**src/rtl/phase_sequencer.sv**
```systemverilog
// Programmable N-phase one-hot sequencer with run / halt-at-boundary / single-step control.
// Optional build macro PHASE_SEQ_GAP_EN inserts one dead clock after every phase.
module phase_sequencer #(
  parameter int NUM_PHASES = 2,
  parameter int DIV_WIDTH  = 8,
  parameter int CNT_WIDTH  = 16
) (
  input  logic                  clock,
  input  logic                  reset_bar,
  input  logic                  run,
  input  logic                  step,
  input  logic [DIV_WIDTH-1:0]  div,
  output logic [NUM_PHASES-1:0] phase_active,
  output logic [NUM_PHASES-1:0] phase_en,
  output logic                  cycle_start,
  output logic                  cycle_done,
  output logic                  halted,
  output logic [CNT_WIDTH-1:0]  cycle_count
);

  localparam int IDX_W = (NUM_PHASES > 1) ? $clog2(NUM_PHASES) : 1;
  localparam logic [IDX_W-1:0] LAST_IDX = IDX_W'(NUM_PHASES - 1);

  typedef enum logic [1:0] {IDLE, RUN, STEP} state_t;

  state_t               state;
  logic [IDX_W-1:0]     phase_idx;
  logic [DIV_WIDTH-1:0] tick;
  logic [DIV_WIDTH-1:0] d_lat;
  logic [DIV_WIDTH-1:0] last_tick;
  logic                 phase_end;

  function automatic logic [DIV_WIDTH-1:0] clamp_div(input logic [DIV_WIDTH-1:0] v);
    return (v == '0) ? DIV_WIDTH'(1) : v;
  endfunction

  function automatic logic [NUM_PHASES-1:0] onehot(input logic [IDX_W-1:0] i);
    return NUM_PHASES'(1) << i;
  endfunction

  assign last_tick = d_lat - DIV_WIDTH'(1);

`ifdef PHASE_SEQ_GAP_EN
  logic in_gap;
  // A phase only hands over once its trailing dead clock has elapsed.
  assign phase_end = in_gap;
`else
  assign phase_end = (tick == last_tick);
`endif

  always_ff @(posedge clock or negedge reset_bar) begin
    if (!reset_bar) begin
      state        <= IDLE;
      phase_idx    <= '0;
      tick         <= '0;
      d_lat        <= '0;
      phase_active <= '0;
      phase_en     <= '0;
      cycle_start  <= 1'b0;
      cycle_done   <= 1'b0;
      halted       <= 1'b1;
      cycle_count  <= '0;
`ifdef PHASE_SEQ_GAP_EN
      in_gap       <= 1'b0;
`endif
    end else begin
      phase_en    <= '0;
      cycle_start <= 1'b0;
      cycle_done  <= 1'b0;
      case (state)
        IDLE: begin
          if (run || step) begin
            state        <= run ? RUN : STEP;
            d_lat        <= clamp_div(div);
            phase_idx    <= '0;
            tick         <= '0;
            phase_active <= onehot('0);
            phase_en     <= onehot('0);
            cycle_start  <= 1'b1;
            halted       <= 1'b0;
          end
        end
        default: begin
          if (phase_end) begin
            tick <= '0;
`ifdef PHASE_SEQ_GAP_EN
            in_gap <= 1'b0;
`endif
            if (phase_idx != LAST_IDX) begin
              phase_idx    <= IDX_W'(phase_idx + 1'b1);
              phase_active <= onehot(IDX_W'(phase_idx + 1'b1));
              phase_en     <= onehot(IDX_W'(phase_idx + 1'b1));
            end else begin
              cycle_count <= cycle_count + 1'b1;
              cycle_done  <= 1'b1;
              phase_idx   <= '0;
              // Back-to-back cycles restart phase 0 on the same edge, no idle clock.
              if (state == RUN && run) begin
                d_lat        <= clamp_div(div);
                phase_active <= onehot('0);
                phase_en     <= onehot('0);
                cycle_start  <= 1'b1;
              end else begin
                state        <= IDLE;
                phase_active <= '0;
                halted       <= 1'b1;
              end
            end
          end else begin
`ifdef PHASE_SEQ_GAP_EN
            if (tick == last_tick) begin
              in_gap       <= 1'b1;
              phase_active <= '0;
            end else begin
              tick <= tick + 1'b1;
            end
`else
            tick <= tick + 1'b1;
`endif
          end
        end
      endcase
    end
  end

endmodule
```
**config.mk**
```make
export PLATFORM = asap7
export DESIGN_NAME = phase_sequencer
export DESIGN_NICKNAME = d
export VERILOG_FILES = /design/src/rtl/phase_sequencer.sv
export SDC_FILE = /design/constraint.sdc
export NUM_CORES = 1
export LEC_CHECK = 0
export BUFFER_PORTS_ARGS = -buffer_cell BUFx2_ASAP7_75t_R
export CAP_MARGIN = 0
export CORE_ASPECT_RATIO = 1.75
export CORE_UTILIZATION = 46
export CORNER = WC
export CTS_CLUSTER_SIZE = 30
export DETAILED_ROUTE_END_ITERATION = 8
export PLACE_DENSITY_LB_ADDON = 0.3
export SYNTH_ARGS = -nofsm -noshare
export SYNTH_HDL_FRONTEND = slang
export SYNTH_SLANG_ARGS = --single-unit
```
**constraint.sdc**
```tcl
# times in ps, capacitances in fF
create_clock -name clock -period 500 [get_ports clock]
set_input_delay 100 -clock clock [delete_from_list [all_inputs] [get_ports clock]]
set_output_delay 100 -clock clock [all_outputs]
set_load 5 [all_outputs]
```
# Yosys cells after proc, flatten, opt, wreduce, memory -nomap -nowiden
# Cells that the tools add are included.
# totals
regBits,42
in_bits,12
out_inout_bits,23
word_cells,70
# op_classes
n_addsub,4
eq_ne,4
n_shift,1
mux,39
bitwise,1
reduce_logical,11
# op_table
cell,n
8-bit two-way mux,9
2-bit two-way mux,12
1-bit two-way mux,18
16-bit by 1-bit adder with 16-bit output (second input constant),1
8-bit by 1-bit adder with 8-bit output (second input constant),1
8-bit == test,1
8-bit logical NOT,1
4-bit AND reduction,2
8-bit by 1-bit subtractor with 8-bit output (second input constant),1
2-bit nonzero test,3
3-bit AND reduction,1
2-bit by 1-bit == test with 1-bit output (second input constant),1
2-bit logical NOT,1
2-bit by 1-bit != test with 1-bit output (second input constant),1
2-bit != test (second input constant),1
2-bit AND reduction,1
1-bit by 1-bit << shifter with 2-bit output (first input constant),1
1-bit adder (second input constant),1
1-bit logical AND,1
1-bit logical OR,1
1-bit NOT,1

# Logic depth before layout (Yosys ltp)
# Gate-level depths: netlist (run 1).
# logic_depth
word_depth,6
ltp_mapped,7
depth_no_buf,5

# Worst setup path before layout (run 1)
# No wires, ideal clock.
# synth_timing
path_kind,register -> register
start,register d_lat[2]
end,register d_lat[0]
setup_ps,37.9
t_arrival_ps,459.1
t_required_ps,462.1
path_slack_ps,3.0
stages_incl_launch_ff,8
path_buffers,2
synth_period_minus_slack_ps,497.0
cell_sequence,DFFASRHQNx1 > AND5x2 > XOR2x2 > OR4x1 > BUFx3 > OR5x1 > BUFx6f > AOI211x1
# synth_between
elab_chain_len,4
# synth_lines
item,line_no,source
start: declaration,29,logic [DIV_WIDTH-1:0] d_lat;
start signal: assignment,74,d_lat <= clamp_div(div);
start signal: assignment,99,d_lat <= clamp_div(div);
8-bit by 1-bit subtractor with 8-bit output,41,assign last_tick = d_lat - DIV_WIDTH'(1);
8-bit == test,48,assign phase_end = (tick == last_tick);
2-bit nonzero test (no source line),-,
4-bit AND reduction (no source line),-,
# No other way between the ends.
# A chain may end at the register's enable or synchronous reset.

# Worst setup path after layout (run 1)
# layout_timing
start,register d_lat[2]
end,register cycle_count[4]
# layout_between
elab_chain_len,3
# layout_lines
item,line_no,source
8-bit by 1-bit subtractor with 8-bit output,41,
8-bit == test,48,
3-bit AND reduction (no source line),-,
end signal: assignment,94,cycle_count <= cycle_count + 1'b1;
end: declaration,18,output logic [CNT_WIDTH-1:0] cycle_count
# No other way between the ends.

==> flow_metrics.tcl, run 1 <==
set metrics [dict create \
    status "finished, violations left" \
    failed_checks "setup timing" \
    synth_area_leaders "DFFASRHQNx1, XNOR2x2, AO211x2" \
    synth.distinct_cells 34 \
    drtIter0Drc 57 \
    yosysMostFrequentCell "DFFASRHQNx1" \
    pre_cts_ws_ps -3.584 \
    worst_pin_slew_ps 184.5 \
    cts_inserted_buffers 5 \
    drc_errors 0 \
    period_share_pct 100.4 \
    period_needed_ps 501.9 \
    yosysTopAreaCell "DFFASRHQNx1" \
    crit_path_cell_trace "AND5x2 > XOR2x2 > OR4x1 > BUFx3 > OR5x1 > XNOR2x2" \
    hold_ws_ps 30.71 \
    drv_slew 0 \
    required_ps 554 \
    hold_viol 0 \
    initial_core_util_pct 47.73 \
    clk_pin_slew_ps 36 \
    synthTopCellsByCount "DFFASRHQNx1, INVx1, AND2x2, XNOR2x2, AND3x1" \
    startpoint_type "register" \
    drtAntennaViolNets 0 \
    p_leak_nw 498.0 \
    ys_seq_area_share_pct 38.69 \
    multi_input_area_um2 21.21 \
    ir_worst_vdd_uv 1842 \
    setup_viol 1 \
    critPathBufInv 1 \
    cts_root_buffer "BUFx4" \
    gr-total-overflow 0 \
    worst_slack_ps -1.930 \
    worstSetupPathType "register to register" \
    ys_warn_count 1 \
    hold_path_class "primary input to asynchronous set/reset pin" \
    cp-end-kind "register" \
    wirelength_um 780 \
    ys.flop_type "DFFASRHQNx1" \
    critPathTopFamily "simple AND/OR/NAND/NOR gates" \
    die_area_um2 127.6 \
    clock_latency_ps 82 \
    clk_path_buf_depth 2 \
    ys_ff_latch 40 \
    cp_max_fo 8 \
    syn_area_um2 39.19 \
    avgSynthCellArea_um2 0.1519 \
    maxCapViolations 0 \
    fillerInstances 469 \
    max_freq_mhz 1992 \
    htree_num_levels 2 \
    cts_sinks 40 \
    critPathSlowestCell "DFFASRHQNx1" \
    critPathMaxStageDelay_ps 118 \
    rsz0062_at_grt "true" \
    grt_use_total_pct 8.053 \
    first_pass_iters 4 \
    relSlewSlack_pct 42.36 \
    wire_per_inst_um 1.761 \
    die_h_um 14.21 \
    dpl-instance-area_um2 46.61 \
    cts_tree "done" \
    drive_gt1_share_pct 40.28 \
    crit_arrival_ps 556 \
    numPortBuffers 34 \
    diodes 0 \
    seq_area_um2 15.16 \
    hpwl_um 621.1 \
    areaGrowthSynthToFinish_pct 21.88 \
    grt_pass1_wl_um 1268 \
    finClkSkew_ps 4.407 \
    boundaryPins 35 \
    core_area_um2 82.11 \
    grt_pass1_vias 2763 \
    synthCells 258 \
    synth_top_area_share_pct 38.69 \
    final_nets 367 \
    fp.dieW_um 8.977 \
    async_flop_share_pct 100.0 \
    final_area_um2 47.76 \
    num_rows 44 \
    r2r_setup_slack_ps -2 \
    grt_max_degree 23 \
    vias_per_cell 6.199 \
    vias 2746 \
    power_density_nw_per_um2 5374 \
    place.gp.congestion 0.5467 \
    cts_hold_buffers 0 \
]
[cell usage in the layout, fill, tap and decap left out, types with 3 or more instances in the layout]
cell type and count:
BUFx2 55, DFFASRHQNx1 40, TIEHIx1 40, INVx1 29, XNOR2x2 18, AND2x2 18, AND3x1 14, OR4x1 13
NOR2x1 12, NAND2x1 11, AND4x1 11, OR3x1 11, AND5x1 8, OR2x2 7, XOR2x2 7, OR5x1 7
AO211x2 7, BUFx3 7, AND5x2 5, BUFx4 5, OAI21x1 4, XNOR2x1 3, AO21x1 3
[routing by layer]
layer	global-route usage, %	routed length [µm]	vias to the layer above
M6	0	0	0
M4	2.215	50	37
M5	2.952	33	0
M1	-	-	1053
M3	19.74	462	125
M2	13.55	233	1531
M7	0	0	-
[final timing paths]
check / cells past startpoint / to / start
min in group clock: 3 / state[1]$_DFFE_PN0P_ / run
max in group asynchronous: 2 / cycle_count[15]$_DFFE_PN0P_ / reset_bar
max: 6 / cycle_count[4]$_DFFE_PN0P_ / d_lat[2]$_DFFE_PN0P_
min: 1 / tick[0]$_DFFE_PN0P_ / reset_bar
max reg2reg: 6 / cycle_count[4]$_DFFE_PN0P_ / d_lat[2]$_DFFE_PN0P_
min reg2reg: 1 / state[0]$_DFFE_PN0P_ / state[0]$_DFFE_PN0P_
[flip-flops by register name, indices dropped and copies added (netlist names)]
| name | cells |
|---|---|
| cycle_start | 1 |
| cycle_done | 1 |
| phase_active | 2 |
| cycle_count | 16 |
| phase_en | 1 |
| state | 2 |
| tick | 8 |
| halted | 1 |
| d_lat | 8 |
[stage by stage]
stage          TNS [ps]  std cells  total power [mW]  util, %
6_report         -1.930        443            0.2567    58.17
5_1_grt          -16.51        443            0.2653    58.17
4_1_cts               0        439            0.2529    57.72
2_1_floorplan         0        297            0.1899        -
3_3_place_gp          0        431            0.2107    56.76
3_5_place_dp     -3.584        431            0.2121    56.76
[cell families after synthesis]
family / Yosys count / share of synthesized area, %
simple gates: 121 / 32.55
buf+inv: 44 / 7.106
flops: 40 / 38.69
xor+xnor: 28 / 11.57
compound gates: 24 / 9.970
other cells: 1 / 0.1116
[power by group]
part | leakage (nW) | switching [mW] | total, mW | internal (mW)
Combinational | 401 | 0.0693 | 0.133 | 0.0635
Sequential | 86.8 | 0.0120 | 0.0834 | 0.0713
Clock | 10.4 | 0.0246 | 0.0401 | 0.0155
Total | 498 | 0.106 | 0.257 | 0.150
[area by class of cell]
class / count / area share [%]
clock buffer: 5 / 1.068
tie: 40 / 3.663
timing repair buffer: 64 / 10.16
clock inverter: 2 / 0.3053
inverter: 31 / 3.266
multi-input combinational: 173 / 44.41
sequential: 40 / 31.75
tap: 88 / 5.372
[timing repair]
item | in CTS | in global routing
pin swaps | 2 | 5
endpoints found under the setup margin | 4 | 13
setup buffers | 1 | 4
resized for setup | 2 | 3
Power figures use the tool's default switching activity.
==> inputs of run 2 (changes only) <==
--- a/config.mk
+++ b/config.mk
@@ -12,7 +12,8 @@
 export CORNER = WC
 export CTS_CLUSTER_SIZE = 30
 export DETAILED_ROUTE_END_ITERATION = 8
-export PLACE_DENSITY_LB_ADDON = 0.3
+export PLACE_DENSITY = 0.71
+export REMOVE_ABC_BUFFERS = 1
 export SYNTH_ARGS = -nofsm -noshare
 export SYNTH_HDL_FRONTEND = slang
 export SYNTH_SLANG_ARGS = --single-unit
==> run 2 against run 1 <==
Effect of this change: the run still ends with setup timing unresolved; sequential power is 0.8% higher; total power up 6.4%; clock power grew 14%; die area stayed put; core utilization is 1.7 points higher; non-clock buffer count increased by 5; count of clock-buffer cells in the layout rose by 3; via count rose by 1.3%; worst hold slack gained 3.3 ps; register-to-register slack better by 2 ps; clock skew up 0.60 ps; critical path type unchanged; largest cell class unchanged; highest routed layer unchanged.
==> flow_metrics.tcl, run 2 (synthesized netlist as in run 1, its figures left out) <==
set metrics [dict create \
    cp_max_fo 7 \
    largest_register_ffs 16 \
    cts_tree "done" \
    worst_pin_slew_ps 181.8 \
    grt_pass1_wl_um 1282 \
    diodes 0 \
    wirelength_um 819 \
    cts_root_buffer "BUFx4" \
    vias_per_cell 6.184 \
    core_area_um2 82.11 \
    hold_viol 0 \
    vias 2783 \
    fp.dieW_um 8.977 \
    initial_core_util_pct 47.73 \
    drtAntennaViolNets 0 \
    required_ps 554 \
    final_common_cell "BUFx2" \
    hold_ws_ps 34.05 \
    final_nets 373 \
    critPathSlowestCell "DFFASRHQNx1" \
    critPathBufInv 2 \
    place.gp.congestion 0.5402 \
    maxCapViolations 0 \
    pre_cts_ws_ps -3.361 \
    critPathMaxStageDelay_ps 120 \
    relSlewSlack_pct 43.19 \
    final_area_um2 49.18 \
    die_h_um 14.21 \
    numPortBuffers 34 \
    clk_pin_slew_ps 35 \
    first_pass_iters 2 \
    htree_num_levels 2 \
    max_flop_register "cycle_count" \
    cts_inserted_buffers 5 \
    drive_gt1_share_pct 42.82 \
    drc_errors 0 \
    die_area_um2 127.6 \
    finClkSkew_ps 5.008 \
    worstSetupPathType "register to register" \
    path_common_cell "BUFx3" \
    clk_path_buf_depth 2 \
    clock_latency_ps 81 \
    cp-end-kind "register" \
    grt_use_total_pct 8.107 \
    final_util_pct 59.89 \
    p_leak_nw 528.2 \
    grt_max_degree 22 \
    setup_viol 1 \
    num_rows 44 \
    ir_worst_vdd_uv 1934 \
    gr-total-overflow 0 \
    grt_pass1_vias 2743 \
    drtIter0Drc 38 \
    startpoint_type "register" \
    critPathTopFamily "simple AND/OR/NAND/NOR gates" \
    failed_checks "setup timing" \
    status "finished, violations left" \
    areaGrowthSynthToFinish_pct 25.48 \
    crit_path_cell_trace "BUFx3 > AND3x4 > XOR2x2 > OR4x1 > BUFx3 > OR5x1 > XNOR2x2" \
    layout_common_cells "BUFx2, DFFASRHQNx1, TIEHIx1, INVx1" \
    max_freq_mhz 2000 \
    dpl-instance-area_um2 46.90 \
    top_regs "cycle_count (16), d_lat (8), tick (8)" \
    period_needed_ps 500.1 \
    boundaryPins 35 \
    hpwl_um 622.5 \
    tns_ps -0.1232 \
    hold_path_class "primary input to asynchronous set/reset pin" \
    rsz0062_at_grt "true" \
    crit_arrival_ps 554 \
    period_share_pct 100.0 \
    worst_slack_ps -0.1232 \
    power_density_nw_per_um2 5553 \
    cts_sinks 40 \
    wire_per_inst_um 1.820 \
    drv_slew 0 \
]
run 2: cell count changes in the layout (fill, tap and decap cells not counted), moves of 2 or more:
cell and change:
BUFx2 +3, BUFx3 +2, BUFx6f +3, INVx3 -2
run 2: through the flow:
stage,power (mW),cells
detailed placement,0.2172,433
finish,0.2731,450
floorplan,0.1798,284
global placement,0.2156,433
CTS,0.2655,444
global route,0.2831,450
run 2: timing repair:
action,in CTS,in global routing
setup endpoints to repair,4,17
resized for setup,3,9
setup buffers,3,4
pin swaps,2,3
hold buffers,0,0
cloned,0,2
run 2: power breakdown:
part / switching, mW / leakage (nW) / internal (mW) / total [mW]
Combinational: 0.0733 / 428 / 0.0696 / 0.143
Sequential: 0.0127 / 86.8 / 0.0713 / 0.0841
Clock: 0.0233 / 13.4 / 0.0224 / 0.0457
run 2: path summary, 6_finish.rpt:
path,from,endpoint,slack (ps),cells after the start
worst max-delay path,d_lat[2]$_DFFE_PN0P_,cycle_count[4]$_DFFE_PN0P_,-0.1,7
worst max register to register,d_lat[2]$_DFFE_PN0P_,cycle_count[4]$_DFFE_PN0P_,-0.1,7
min in group clock,run,state[1]$_DFFE_PN0P_,53,3
max in group asynchronous,reset_bar,d_lat[0]$_DFFE_PN0P_,335,2
worst min-delay path,reset_bar,tick[1]$_DFFE_PN0P_,34,1
worst min register to register,state[0]$_DFFE_PN0P_,state[0]$_DFFE_PN0P_,95,1
run 2: cell type report:
type / count / area (µm²)
sequential: 40 / 15.16
clock buffer: 8 / 0.8311
multi-input combinational: 174 / 21.88
tie: 40 / 1.750
tap: 88 / 2.566
timing repair buffer: 69 / 5.424
fill: 445 / 32.94
inverter: 31 / 1.560
run 2: metal layers:
metal	wire length, µm	up-vias	global-route usage [%]
M3	487	131	19.72
M2	255	1558	14.34
M5	27	0	2.717
M7	0	-	0
M1	-	1067	-
M4	48	27	1.950
M6	0	0	0
